==> config.mk <==
export PLATFORM = ihp-sg13g2
export DESIGN_NAME = adc_apb_poller_flat
export DESIGN_NICKNAME = d
export VERILOG_FILES = /design/src/rtl/adc_apb_poller_if.sv /design/src/rtl/adc_apb_poller.sv /design/src/flat_wrapper.sv
export SDC_FILE = /design/constraint.sdc
export NUM_CORES = 1
export LEC_CHECK = 0
export ABC_AREA = 1
export BUFFER_PORTS_ARGS = -buffer_cell sg13g2_buf_1
export CAP_MARGIN = 25
export CORE_ASPECT_RATIO = 1.75
export CORE_MARGIN = 22
export CORE_UTILIZATION = 30
export CTS_CLUSTER_SIZE = 7
export DETAILED_ROUTE_END_ITERATION = 7
export PLACE_DENSITY = 0.46
export REMOVE_ABC_BUFFERS = 1
export SLEW_MARGIN = 20
export SYNTH_ARGS = -nofsm -noshare
export SYNTH_HDL_FRONTEND = slang
export SYNTH_SLANG_ARGS = --single-unit
==> constraint.sdc <==
create_clock -name PCLK -period 2.11 [get_ports PCLK]
set_clock_uncertainty 0.15 [all_clocks]
set_input_delay 0.211 -clock PCLK [delete_from_list [all_inputs] [get_ports PCLK]]
set_output_delay 0.211 -clock PCLK [all_outputs]
set_load 0.02 [all_outputs]
==> src/rtl/adc_apb_poller_if.sv <==
// adc_apb_poller_if: bundle between the ADC APB poller and its environment.
//   APB side : PSEL, PENABLE, PWRITE (poller out), PRDATA, PREADY, PSLVERR (ADC out)
//   stream   : smp_data, smp_valid (poller out), smp_ready (consumer out)
//   status   : enable (in to poller), fifo_count, ovf_cnt, err_cnt (poller out)
interface adc_apb_poller_if #(parameter int DEPTH = 8);
  logic                     enable;
  logic                     PSEL;
  logic                     PENABLE;
  logic                     PWRITE;
  logic [31:0]              PRDATA;
  logic                     PREADY;
  logic                     PSLVERR;
  logic [31:0]              smp_data;
  logic                     smp_valid;
  logic                     smp_ready;
  logic [$clog2(DEPTH):0]   fifo_count;
  logic [15:0]              ovf_cnt;
  logic [15:0]              err_cnt;
  modport master (
    input  enable, PRDATA, PREADY, PSLVERR, smp_ready,
    output PSEL, PENABLE, PWRITE, smp_data, smp_valid, fifo_count, ovf_cnt, err_cnt
  );
  modport slave (
    output enable, PRDATA, PREADY, PSLVERR, smp_ready,
    input  PSEL, PENABLE, PWRITE, smp_data, smp_valid, fifo_count, ovf_cnt, err_cnt
  );
endinterface

==> src/rtl/adc_apb_poller.sv <==
// adc_apb_poller: periodic APB read master feeding ADC samples into a show-ahead FIFO stream.
//   PCLK    : clock, rising edge
//   PRESET  : synchronous active-low reset
//   bus     : adc_apb_poller_if.master (APB master, sample stream, enable, status counters)
module adc_apb_poller #(
  parameter int SAMPLE_DIV = 16,
  parameter int MAX_WAIT   = 8,
  parameter int DEPTH      = 8
) (
  input  logic             PCLK,
  input  logic             PRESET,
  adc_apb_poller_if.master bus
);
  localparam int AW = $clog2(DEPTH);
  localparam int TW = SAMPLE_DIV > 1 ? $clog2(SAMPLE_DIV) : 1;
  localparam int WW = MAX_WAIT > 1 ? $clog2(MAX_WAIT) : 1;
  typedef enum logic [1:0] {IDLE, SETUP, ACCESS} state_t;
  state_t        state;
  logic          psel, penable;
  logic [TW-1:0] timer;
  logic [WW-1:0] wait_cnt;
  logic [31:0]   mem [DEPTH];
  logic [AW-1:0] wp, rp;
  logic [AW:0]   count;
  logic [15:0]   ovf_cnt, err_cnt;
  logic          valid, full, pop, done_ok, done_err, push, ovf;
  assign valid    = count != '0;
  assign full     = count == (AW+1)'(DEPTH);
  assign pop      = valid & bus.smp_ready;
  assign done_ok  = (state == ACCESS) & bus.PREADY & ~bus.PSLVERR;
  // an error ends the transfer either on a PSLVERR response or when the wait budget runs out
  assign done_err = (state == ACCESS) & (bus.PREADY ? bus.PSLVERR : wait_cnt == WW'(MAX_WAIT - 1));
  // a pop in the same cycle frees the slot, so a full FIFO still accepts the sample
  assign push     = done_ok & (~full | pop);
  assign ovf      = done_ok & full & ~pop;
  always_ff @(posedge PCLK) begin
    if (!PRESET) begin
      state    <= IDLE;
      psel     <= 1'b0;
      penable  <= 1'b0;
      timer    <= TW'(SAMPLE_DIV - 1);
      wait_cnt <= '0;
      wp       <= '0;
      rp       <= '0;
      count    <= '0;
      ovf_cnt  <= '0;
      err_cnt  <= '0;
    end else begin
      case (state)
        IDLE: if (bus.enable) begin
          if (timer == '0) begin
            state    <= SETUP;
            psel     <= 1'b1;
            wait_cnt <= '0;
          end else timer <= timer - 1'b1;
        end
        SETUP: begin
          state   <= ACCESS;
          penable <= 1'b1;
        end
        default: if (done_ok | done_err) begin
          state   <= IDLE;
          psel    <= 1'b0;
          penable <= 1'b0;
          timer   <= TW'(SAMPLE_DIV - 1);
        end else wait_cnt <= wait_cnt + 1'b1;
      endcase
      if (push) wp <= wp + 1'b1;
      if (pop) rp <= rp + 1'b1;
      if (push != pop) count <= push ? count + 1'b1 : count - 1'b1;
      if (ovf && ovf_cnt != 16'hFFFF) ovf_cnt <= ovf_cnt + 16'd1;
      if (done_err && err_cnt != 16'hFFFF) err_cnt <= err_cnt + 16'd1;
    end
  end
  always_ff @(posedge PCLK) begin
    if (PRESET && push) mem[wp] <= bus.PRDATA;
  end
  assign bus.PSEL       = psel;
  assign bus.PENABLE    = penable;
  assign bus.PWRITE     = 1'b0;
  assign bus.smp_valid  = valid;
  assign bus.smp_data   = valid ? mem[rp] : 32'd0;
  assign bus.fifo_count = count;
  assign bus.ovf_cnt    = ovf_cnt;
  assign bus.err_cnt    = err_cnt;
endmodule

==> src/flat_wrapper.sv <==
// flat-port wrapper written by rule: the top's interface ports become plain ports
module adc_apb_poller_flat 
#(
  parameter int SAMPLE_DIV = 16,
  parameter int MAX_WAIT   = 8,
  parameter int DEPTH      = 8
)
  (PCLK, PRESET, bus_enable, bus_PRDATA, bus_PREADY, bus_PSLVERR, bus_smp_ready, bus_PSEL, bus_PENABLE, bus_PWRITE, bus_smp_data, bus_smp_valid, bus_fifo_count, bus_ovf_cnt, bus_err_cnt);
  adc_apb_poller_if #(.DEPTH(DEPTH)) bus_i ();
  input  logic PCLK;
  input  logic PRESET;
  input wire logic [$bits(bus_i.enable)-1:0] bus_enable;
  input wire logic [$bits(bus_i.PRDATA)-1:0] bus_PRDATA;
  input wire logic [$bits(bus_i.PREADY)-1:0] bus_PREADY;
  input wire logic [$bits(bus_i.PSLVERR)-1:0] bus_PSLVERR;
  input wire logic [$bits(bus_i.smp_ready)-1:0] bus_smp_ready;
  output wire logic [$bits(bus_i.PSEL)-1:0] bus_PSEL;
  output wire logic [$bits(bus_i.PENABLE)-1:0] bus_PENABLE;
  output wire logic [$bits(bus_i.PWRITE)-1:0] bus_PWRITE;
  output wire logic [$bits(bus_i.smp_data)-1:0] bus_smp_data;
  output wire logic [$bits(bus_i.smp_valid)-1:0] bus_smp_valid;
  output wire logic [$bits(bus_i.fifo_count)-1:0] bus_fifo_count;
  output wire logic [$bits(bus_i.ovf_cnt)-1:0] bus_ovf_cnt;
  output wire logic [$bits(bus_i.err_cnt)-1:0] bus_err_cnt;
  assign bus_i.enable = bus_enable;
  assign bus_i.PRDATA = bus_PRDATA;
  assign bus_i.PREADY = bus_PREADY;
  assign bus_i.PSLVERR = bus_PSLVERR;
  assign bus_i.smp_ready = bus_smp_ready;
  assign bus_PSEL = bus_i.PSEL;
  assign bus_PENABLE = bus_i.PENABLE;
  assign bus_PWRITE = bus_i.PWRITE;
  assign bus_smp_data = bus_i.smp_data;
  assign bus_smp_valid = bus_i.smp_valid;
  assign bus_fifo_count = bus_i.fifo_count;
  assign bus_ovf_cnt = bus_i.ovf_cnt;
  assign bus_err_cnt = bus_i.err_cnt;
  adc_apb_poller #(.SAMPLE_DIV(SAMPLE_DIV), .MAX_WAIT(MAX_WAIT), .DEPTH(DEPTH)) u_core (.PCLK(PCLK), .PRESET(PRESET), .bus(bus_i));
endmodule
Yosys cells after proc, flatten, opt, wreduce, memory -nomap -nowiden
Memories as Yosys holds them, arrays and structs flattened. A register that Yosys moved wholly into a read port is not among the register bits. Index checks and enable logic that the tools add are counted.

Flip-flop bits (word level): 53. RAM bits: 256. Bits of input ports: 38. Output and inout bits: 72. Logic and storage cells: 82. Memories: 1.

Memories: u_core.mem (words 8, bits a word 32, read ports 1, clocked after Yosys merged registers in 1, wr ports 1, RTL line adc_apb_poller.sv:22) `logic [31:0] mem [DEPTH];`.

Add/sub/neg operators: 8. Equal/unequal tests: 11. Mux-type cells: 24. Bitwise logic cells: 14. Reductions and logical operators: 14.

Operator list (count): $add 16x1->16 const B (2); $mux 32 (1); $ne 16x16->1 const B (2); $mux 4 (4); $mux 3 (5); $reduce_and 4->1 (3); $add 3x1->3 const B (3); $pmux 4 s2 (1); $sub 4x1->4 const B (2); $and 1x1->1 (7); $mux 1 (6); $mux 2 (3); $ne 2x2->1 const B (3); $pmux 3 s2 (1); $not 1->1 (5); $add 4x1->4 const B (1); $eq 4x4->1 const B (1); $logic_not 4->1 (1); $pmux 1 s2 (2); $pmux 2 s2 (1); $reduce_bool 2->1 (2); $reduce_bool 4->1 (1); $eq 3x3->1 const B (1); $logic_and 1x1->1 (3); 9 further kinds (10).

Depth between registers and ports, before layout
Gate-level depths: netlist of run 1.

Depth in word-level cells: 7. Mapped depth: 12.

Worst setup path after synthesis of run 1
Ideal clock, no wire load.

Path kind: register -> register. Start point: register u_core.ovf_cnt[1], in the netlist u_core.bus.ovf_cnt[1]. End point: register u_core.ovf_cnt[9], in the netlist u_core.bus.ovf_cnt[9]. Library setup time: 0.118 ns. Arrival time: 1.603 ns. Data required time: 1.842 ns. Path slack: 0.239 ns. Stages on the path, launching flop included: 13. Buffers on the path: 1. Period minus slack after synthesis: 1.871 ns. Cells stage by stage: dfrbpq_1 -> nand2_2 -> nor3_2 -> nand4_1 -> nor3_2 -> nand4_1 -> nor3_2 -> nand3_1 -> buf_4 -> nand2_2 -> inv_8 -> nor2_2 -> nor2_1.

Word-level cells in the longest chain between the ends: 2. Elaborated cells on any way between the ends: 3.

RTL lines: from (decl) (RTL line adc_apb_poller.sv:25) `logic [15:0] ovf_cnt, err_cnt;`; from (signal assigned) (RTL line adc_apb_poller.sv:71) `if (ovf && ovf_cnt != 16'hFFFF) ovf_cnt <= ovf_cnt + 16'd1;`; branches (longest 2 deep; another with $add 16x1->16).

Parallel ways; which one is timed is not known. A chain may end at the register's enable or synchronous reset.

Worst setup path after layout of run 1
Start point: register u_core.err_cnt[1], in the netlist u_core.bus.err_cnt[1]. End point: register u_core.err_cnt[1], in the netlist u_core.bus.err_cnt[1].

Word-level cells in the longest chain between the ends: 2. Elaborated cells on any way between the ends: 3.

RTL lines: from (decl) (RTL line adc_apb_poller.sv:25); from (signal assigned) (RTL line adc_apb_poller.sv:72) `if (done_err && err_cnt != 16'hFFFF) err_cnt <= err_cnt + 16'd1;`; branches (longest 2 deep; another with $add 16x1->16).

Parallel ways; which one is timed is not known.

==> summary.md, run 1 <==
| Metric | Value |
|---|---|
| Status | `finished, final reports clean` |
| Overflow after GRT | `0` |
| Cell row count | `between 100 and 150` |
| Wire per inst | `around 24 µm` |
| Power share of the combinational group | `7.8%` |
| Skew-Pair Late Insertion Delay | `approximately 280 ps` |
| I/O Buffers | `approximately 110` |
| Leak | `about 3700 nW` |
| RSZ-0062 raised after global routing | `true` |
| DIE WIDTH | `272 µm` |
| Initial DRT Pass Iterations | `5` |
| DRC errors left | `0` |
| WP data required | `about 2100 ps` |
| TAP cells | `0` |
| Final wirelength | `roughly 56 mm` |
| PD cells | `450 nW/µm²` |
| CTS Buf Count | `54` |
| Detail Placement HPWL | `~43 mm` |
| Hold buffer count at cts | `0` |
| Setup TNS | `0 ps` |
| Global-route wire length before repair | `between 80 and 90 mm` |
| Layout fillers | `5,881` |
| Clk sinks | `between 300 and 400` |
| Yosys warning total | `1` |
| Crit path capture type | `flip-flop` |
| H-tree depth | `3` |
| Post-DR vias/cell | `around 5.4` |
| Relative slew slack | `about nine tenths` |
| Sequential area share after synthesis | `roughly 56%` |
| CTS max path bufs | `3` |
| CTS tree | `built` |
| Fmax | `0.517 GHz` |
| Fin. max-slew vios | `0` |
| CP Data Arrival Time | `1930 ps` |
| Total track usage | `under 10%` |
| Final Hold Fails | `0` |
| P_sw | `0.00280 W` |
| Largest net degree at the start of global routing | `9` |
| Initial antenna violation count | `0` |
| Detailed-route via count | `~12,000` |
| Die Y | `443 µm` |
| Internal power | `0.0124 W` |
| Peak VDD IR | `between 6 and 7 mV` |
| Initial Util | `between 30% and 40%` |
| Final min period | `roughly 1900 ps` |
| # setup viols final | `0` |
| Core Util, Final | `between 30 and 40%` |
| MaxCap Viol Count | `0` |
| Sequential power share | `53.6%` |
| Placer Congestion | `between 0.5 and 0.6` |
| Post-synth top area share | `between 50% and 60%` |
| CP startpoint kind | `flip-flop` |
| Clock slew at reported path FFs | `~20 ps` |
| Root Driver | `buf_16` |
| Initial DRC Count | `approximately 420` |
| Share of layout cells above drive strength 1 | `just over 6%` |
| Post-route clock period utilization | `roughly 92%` |
| Final nets | `around 2,300` |
| Max-fanout violation count | `0` |
| Ranking of synthesized cells by area | `dfrbpq_1, o21ai_1, nand2_1` |
| Synthesized area | `approximately 27,000 µm²` |
| WS Path Type | `flip-flop to flip-flop` |
| Mean post-synth cell area | `15.9 µm²` |
| Core box area | `around 90,000 µm²` |
| Syn Inst Count | `approximately 1,700` |
| Synth-to-layout area growth | `23.7%` |
| Diode count | `0` |
| Sw Ratio | `a little under a fifth` |
| Share of total power in the clock network | `38.7%` |
| Hold Path Class | `input port to flip-flop` |
| Top Ports | `110` |
| Unique masters post-synth | `28` |
| CP Max Fanout | `4` |
| Area leader, netlist | `dfrbpq_1` |
| Post-synthesis register bit count | `between 300 and 400` |
| Routed Antenna Nets | `0` |
| DIE AREA | `~120,000 µm²` |
| Tightest Pin Transition | `276 ps` |
| Number of global-route vias before repair | `between 10,000 and 15,000` |
-- stage by stage --
stage                     area (µm²)  setup slack [ps]  total power [W]  hold slack, ps  cells
after floorplan                28600             -1840          0.00890             106   1906
after global placement         31100               146          0.00940             126   2232
after detailed placement       31100               132          0.00940             128   2232
after CTS                      33700              1.51           0.0153           0.782   2290
after global routing           33800             -19.1           0.0157            10.3   2298
final                          33800               178           0.0152            47.5   2298
-- cell families (layout without fill, tap and decap cells) --
group	Yosys count	after routing	share of synthesized area, %
buf+inv	265	536	6.52
xor+xnor	27	27	1.44
other cells	2	313	0.0532
simple gates	518	518	15.0
mux	32	32	2.13
flops	312	312	56.0
compound gates	560	560	18.8
-- routing by layer --
metal   wire length [µm]  global-route usage (%)  up-vias
Metal5                 0                       0        -
Metal4               706                       0        0
Metal3             23400                    9.45      115
Metal2             32100                    16.1     5511
Metal1                 -                       -     6833
-- power by group through the flow --
stage / Clock, W / Combinational [W] / Sequential (W)
final: 0.00588 / 0.00118 / 0.00814
after global routing: 0.00620 / 0.00135 / 0.00814
after CTS: 0.00601 / 0.00120 / 0.00814
after detailed placement: 0 / 0.00120 / 0.00820
after global placement: 0 / 0.00120 / 0.00820
after floorplan: 0 / 0.000692 / 0.00821
-- final timing paths --
check                         from                     to  slack [ps]  cells past startpoint
min                     bus_enable        u_core.state[0]          50                      3
max reg2reg  u_core.bus.err_cnt[1]  u_core.bus.err_cnt[1]         180                     13
max          u_core.bus.err_cnt[1]  u_core.bus.err_cnt[1]         180                     13
min reg2reg           u_core.rp[2]           u_core.rp[2]         130                      1
-- registers in the layout, indices dropped and copies added (netlist names), 2 cells and up, named ones only --
signal and flops:
u_core.mem 256, u_core.bus.fifo_count 4, u_core.bus.err_cnt 16, u_core.state 2, u_core.timer 4, u_core.wait_cnt 3
u_core.wp 3, u_core.rp 3, u_core.bus.ovf_cnt 16
-- Yosys cell counts (all sizes together) --
cell and number:
o21ai 403, nand2 320, dfrbpq 312, inv 144, a21oi 123, buf 121, nor2 94, nand3 42
nand2b 38, a22oi 34, mux2 32, xnor2 25, nor3 14, nand4 6, nand3b 2, xor2 2
nor2b 1, nor4 1, tiehi 1, tielo 1
-- layout make-up --
cell class,instances,area (µm²),area share [%]
multi-input cells,1137,10200,30.2
tie cells,313,2270,6.73
flip-flops and latches,312,15300,45.3
clock buffers,58,2610,7.73
repair buffers,334,2570,7.60
inverters,144,822,2.43
-- critical path, stage by stage (launching register included) --
cell,delay [ps]
dfrbpq_1,230
nand2_2,100
nor3_2,140
nand4_1,170
nor3_2,130
nand4_1,180
nor3_2,110
nand3_1,130
buf_1,110
buf_1,70
buf_1,100
nand3_1,50
nand2_1,50
nor2_1,80
-- what timing repair did --
item | in CTS | in global routing
setup buffers | 0 | 9
pin swaps | 0 | 2
endpoints found under the setup margin | 31 | 37
gates resized for setup | 2 | 20
-- layout by cell type, fill, tap and decap left out, types with 38 or more instances in the layout --
cell / synthesis / layout
a21oi_1: 123 / 123
buf_1: 102 / 286
buf_16: 0 / 57
buf_2: 14 / 41
dfrbpq_1: 312 / 311
inv_1: 140 / 137
nand2_1: 315 / 315
nand2b_1: 38 / 38
nand3_1: 42 / 42
nor2_1: 76 / 76
o21ai_1: 403 / 403
tiehi: 1 / 312
(Power assumes the default switching activity.)
==> run 2: changes to the inputs <==
CAP_MARGIN = not set   (was 25)
CTS_BUF_LIST = sg13g2_buf_16   (was not set)
==> run 2 against run 1 <==
Critical path depth stayed put. Combinational power hardly changed. Maximum frequency stayed put. Via count stayed put. Count of clock-buffer cells in the layout is 1 lower. Design area hardly changed. First-iteration DRC count stayed put. Sequential share of layout area hardly changed. Critical endpoint unchanged. Sequential cell count stayed put. Non-clock buffer count stayed put. Die area stayed put. Worst hold slack stayed put.
==> summary.md, run 2 (synthesized netlist as in run 1, its figures left out) <==
| Metric | Value |
|---|---|
| Status | `finished, final reports clean` |
| Post-route clock period utilization | `91.6%` |
| Skew-Pair Late Insertion Delay | `between 200 and 300 ps` |
| WP data required | `between 2000 and 2500 ps` |
| Cell row count | `approximately 110` |
| CP startpoint kind | `flip-flop` |
| TAP cells | `0` |
| Top flop regs | `u_core.mem: 256 flops, u_core.bus.err_cnt: 16 flops, u_core.bus.ovf_cnt: 16 flops` |
| Root Driver | `buf_16` |
| Overflow after GRT | `0` |
| CTS max path bufs | `3` |
| Crit path capture type | `flip-flop` |
| Initial DRC Count | `423` |
| Largest reg by FF count | `u_core.mem` |
| Routed Antenna Nets | `0` |
| Synth-to-layout area growth | `23.7%` |
| PD cells | `between 400 and 500 nW/µm²` |
| Total track usage | `around 6.2%` |
| Initial Util | `between 30% and 40%` |
| Clock slew at reported path FFs | `roughly 20 ps` |
| Max FFs per register | `256` |
| Detailed-route via count | `roughly 12,000` |
| Share of layout cells above drive strength 1 | `6.22%` |
| Core Util, Final | `between 30% and 40%` |
| DRC errors left | `0` |
| Detail Placement HPWL | `between 40 and 50 mm` |
| Core box area | `about 90,000 µm²` |
| Clk sinks | `about 310` |
| H-tree depth | `3` |
| CP Data Arrival Time | `approximately 1900 ps` |
| Die Y | `approximately 440 µm` |
| WHS | `roughly 48 ps` |
| Tightest Pin Transition | `276 ps` |
| Placer Congestion | `a little over 0.5` |
| Initial antenna violation count | `0` |
| Wire per inst | `roughly 24 µm` |
| Leak | `between 3000 and 4000 nW` |
| DIE WIDTH | `~270 µm` |
| Final wirelength | `approximately 56 mm` |
| CTS Buf Count | `54` |
| DIE AREA | `~120,000 µm²` |
| Tot Pwr | `0.0152 W` |
| Layout fillers | `between 5,000 and 6,000` |
| Number of global-route vias before repair | `13,000` |
| Global-route wire length before repair | `around 90 mm` |
| Final nets | `between 2,000 and 2,500` |
| FF/Latch Area | `between 15,000 and 20,000 µm²` |
| Fmax | `0.517 GHz` |
| Largest net degree at the start of global routing | `9` |
| Area of the multi-input gates | `roughly 10,000 µm²` |
| CTS tree | `built` |
| Peak VDD IR | `about 6.8 mV` |
| MaxCap Viol Count | `0` |
| WS Path Type | `flip-flop to flip-flop` |
| I/O Buffers | `~110` |
| Hold buffer count at cts | `0` |
| # setup viols final | `0` |
| Relative slew slack | `roughly nine tenths` |
| Post-DR vias/cell | `5.42` |
| Commonest cells after routing, fill and taps aside | `o21ai_1, nand2_1, tiehi` |
| Final Hold Fails | `0` |
| Top Ports | `between 100 and 150` |
| RSZ-0062 raised after global routing | `true` |
| CP Max Fanout | `4` |
| Final min period | `~1900 ps` |
| Diode count | `0` |
| Hold Path Class | `input port to flip-flop` |
| Fin. max-slew vios | `0` |
| Initial DRT Pass Iterations | `5` |
| Commonest non-fill, non-tap cell in the layout | `o21ai_1` |
| Max-fanout violation count | `0` |
[run 2: metal layers]
layer   GRT usage (%)  wire [µm]
Metal2           16.1      32100
Metal3           9.45      23400
Metal4              0        706
Metal5              0          0
[run 2: critical path, stage by stage, from the launching register on]
cell      delay [ps]
dfrbpq_1         230
nand2_2          100
nor3_2           140
nand4_1          170
nor3_2           130
nand4_1          180
nor3_2           110
nand3_1          130
buf_1            110
buf_1             70
buf_1            100
nand3_1           50
nand2_1           50
nor2_1            80
[run 2: worst paths after layout]
kind,startpoint,end,slack [ps],depth (start not counted)
hold / removal,bus_enable,u_core.state[0],50,3
setup reg to reg,u_core.bus.err_cnt[1],u_core.bus.err_cnt[1],180,13
setup / recovery,u_core.bus.err_cnt[1],u_core.bus.err_cnt[1],180,13
hold reg to reg,u_core.rp[2],u_core.rp[2],130,1
[run 2: per-stage QoR]
stage,TNS [ps],worst slack [ps],cells,cell area (µm²)
2_1_floorplan,-186300,-1840,1906,28600
3_3_place_gp,0,146,2232,31100
5_1_grt,-25.0,-19.1,2298,33800
3_5_place_dp,0,132,2232,31100
4_1_cts,0,1.51,2290,33700
6_report,0,178,2298,33800
[run 2: power breakdown]
part	internal (W)	switching (W)	total (W)
clock	0.00393	0.00192	0.00585
sequential	0.00810	0.0000360	0.00814
combinational	0.000334	0.000847	0.00118
total	0.0124	0.00280	0.0152
[run 2: final cells by class]
| cell class | instances | share of cell area (%) |
|---|---|---|
| Multi-Input combinational cell | 1137 | 30.2 |
| Sequential cell | 312 | 45.3 |
| Inverter | 144 | 2.44 |
| Clock buffer | 57 | 7.66 |
| Timing Repair Buffer | 334 | 7.61 |
| Clock inverter | 1 | 0.0323 |
| Tie cell | 313 | 6.73 |
[run 2: what timing repair did]
item | in CTS | in global routing
gates cloned | 0 | 0
setup buffers | 0 | 9
pin swaps | 0 | 2
resized for setup | 2 | 20
setup endpoints to repair | 31 | 37
==> run 3: changes to the inputs <==
--- a/config.mk
+++ b/config.mk
@@ -11,3 +11,3 @@
 export CORE_MARGIN = 22
-export CORE_UTILIZATION = 30
+export CORE_UTILIZATION = 55
 export CTS_BUF_LIST = sg13g2_buf_16
@@ -15,3 +15,3 @@
 export DETAILED_ROUTE_END_ITERATION = 7
-export PLACE_DENSITY = 0.46
+export PLACE_DENSITY = 0.76
 export REMOVE_ABC_BUFFERS = 1
==> constraint.sdc (replaced) <==
create_clock -name PCLK -period 2.11 [get_ports PCLK]
set_clock_uncertainty 0.15 [all_clocks]
set_input_delay 0.422 -clock PCLK [delete_from_list [all_inputs] [get_ports PCLK]]
set_output_delay 0.422 -clock PCLK [all_outputs]
set_load 0.02 [all_outputs]
==> run 3 against run 2 <==
Sequential cell count stayed put. Final cell count is 0.17% lower. Count of clock-buffer cells in the layout did not move. Die area shrank 40%. Critical path type is now flip-flop to primary output. Clock power down 1%. Maximum frequency decreased by 3.0%. Combinational power about the same. Design area is 0.39% higher. Register-to-register slack lost 30 ps. Critical path depth shrank 5.
==> summary.md, run 3 (synthesized netlist as in run 1, its figures left out) <==
| Metric | Value |
|---|---|
| Largest net degree at the start of global routing | `9` |
| MaxCap Viol Count | `0` |
| Fin. max-slew vios | `0` |
| Die Y | `339 µm` |
| Diode count | `0` |
| Design area | `approximately 34,000 µm²` |
| I/O Buffers | `between 100 and 150` |
| Leak | `roughly 1100 nW` |
| Core box area | `~50,000 µm²` |
| Clk sinks | `between 300 and 400` |
| Status | `finished, final reports clean` |
| Reg2reg start | `u_core.bus.ovf_cnt[1]` |
| Skew-Pair Late Insertion Delay | `between 200 and 300 ps` |
| Initial DRT Pass Iterations | `5` |
| Core Util, Final | `69.3%` |
| Overflow after GRT | `0` |
| Initial Util | `55.8%` |
| Final wirelength | `53.1 mm` |
| R2R Setup Slk | `150 ps` |
| Crit path capture type | `primary output` |
| Top Ports | `110` |
| PD cells | `approximately 450 nW/µm²` |
| Final nets | `2,330` |
| Tot Pwr | `between 0.015 and 0.02 W` |
| Grt Metal4 use | `0.212%` |
| RSZ-0062 raised after global routing | `true` |
| Peak VDD IR | `around 6.3 mV` |
| Clock slew at reported path FFs | `around 20 ps` |
| DIE WIDTH | `212 µm` |
| Metal3 usage | `13.3%` |
| Post-route clock period utilization | `~94%` |
| Hold Path Class | `flip-flop to flip-flop` |
| Commonest cells after routing, fill and taps aside | `o21ai_1, nand2_1, tiehi` |
| Placer Congestion | `around 0.51` |
| WP data required | `about 1500 ps` |
| Global-route wire length before repair | `between 80 and 90 mm` |
| H-tree depth | `3` |
| # setup viols final | `0` |
| R2R Path End | `u_core.bus.ovf_cnt[5]` |
| Synth-to-layout area growth | `24.2%` |
| Max FFs per register | `~260` |
| WS Path Type | `flip-flop to primary output` |
| Setup TNS | `0 ps` |
| Tightest Pin Transition | `about 250 ps` |
| Largest reg by FF count | `u_core.mem` |
| Cell row count | `between 70 and 80` |
| TAP cells | `0` |
| Placement Cell Area | `around 31,000 µm²` |
| Top flop regs | `u_core.mem: 256 flops, u_core.bus.err_cnt: 16 flops, u_core.bus.ovf_cnt: 16 flops` |
| Critical Path Sink | `bus_smp_data[11]` |
| Initial antenna violation count | `0` |
| Post-DR vias/cell | `between 5 and 6` |
| Detail Placement HPWL | `~40 mm` |
| DRC errors left | `0` |
| Root Driver | `buf_16` |
| WHS | `roughly 130 ps` |
| Detailed-route via count | `~13,000` |
| CTS Buf Count | `54` |
| Worst reg2reg path depth | `12` |
| Share of layout cells above drive strength 1 | `just under 8%` |
| Fmax | `approximately 0.50 GHz` |
| Grt peak-use layer | `Metal2` |
| Initial DRC Count | `809` |
| Routed Antenna Nets | `0` |
| Metal2 usage | `27.2%` |
| CTS max path bufs | `3` |
| Final Hold Fails | `0` |
| Total track usage | `roughly a tenth` |
| Wire per inst | `23.2 µm` |
| CP startpoint kind | `flip-flop` |
| Relative slew slack | `between 90% and 100%` |
| DIE AREA | `between 70,000 and 80,000 µm²` |
| CP Max Fanout | `8` |
| CTS tree | `built` |
| Layout fillers | `roughly 2,300` |
| Max-fanout violation count | `0` |
| Final min period | `about 2000 ps` |
| Commonest non-fill, non-tap cell in the layout | `o21ai_1` |
| CP Data Arrival Time | `roughly 1400 ps` |
| Number of global-route vias before repair | `between 10,000 and 15,000` |
-- run 3: worst min path at each step --
stage          cells after the start                from                 end  slack, ps
2_1_floorplan                      1        u_core.rp[2]           flip-flop        110
3_3_place_gp                       2  u_core.wait_cnt[1]  u_core.wait_cnt[1]        120
3_5_place_dp                       2  u_core.wait_cnt[2]  u_core.wait_cnt[2]        130
4_1_cts                            2  u_core.wait_cnt[2]  u_core.wait_cnt[2]        130
5_1_grt                            2   u_core.mem[2][30]   u_core.mem[2][30]        150
6_report                           2  u_core.wait_cnt[2]  u_core.wait_cnt[2]        130
-- run 3: metrics by stage --
step / cells / setup WS [ps]
2_1_floorplan: 1906 / -2060
6_report: 2294 / 118
3_5_place_dp: 2229 / 29.6
4_1_cts: 2290 / 2.20
5_1_grt: 2294 / -8.65
3_3_place_gp: 2229 / 135
-- run 3: report_power, final --
group          internal [W]  total, W  switching [W]
Sequential          0.00811   0.00815      0.0000410
Clock               0.00393   0.00577        0.00185
Combinational      0.000365   0.00121       0.000841
-- run 3: what timing repair did --
action,CTS,global route
pin swaps,0,3
endpoints found under the hold margin,0,0
gates resized for setup,13,39
setup buffers,3,5
hold buffers,0,0
endpoints found under the setup margin,32,45
-- run 3: area by class of cell --
cell class | count | area, µm² | area share (%)
flip-flops and latches | 312 | 15300 | 45.1
multi-input cells | 1137 | 10200 | 30.2
repair buffers | 330 | 2660 | 7.85
clock buffers | 57 | 2590 | 7.63
tie cells | 313 | 2270 | 6.70
inverters | 144 | 822 | 2.43
clock inverters | 1 | 10.9 | 0.0321
-- run 3: layer usage --
layer   wire length [µm]  up-vias
Metal1                 -     6791
Metal2             30000     5991
Metal3             20500      399
Metal4              2550        0
Metal5                 0        -
-- run 3: worst max-delay path, stage by stage (launching register included) --
cell	delay, ps
dfrbpq_1	170
inv_2	110
buf_4	170
buf_1	170
o21ai_1	90
o21ai_1	120
o21ai_1	90
a21oi_1	80
buf_1	140
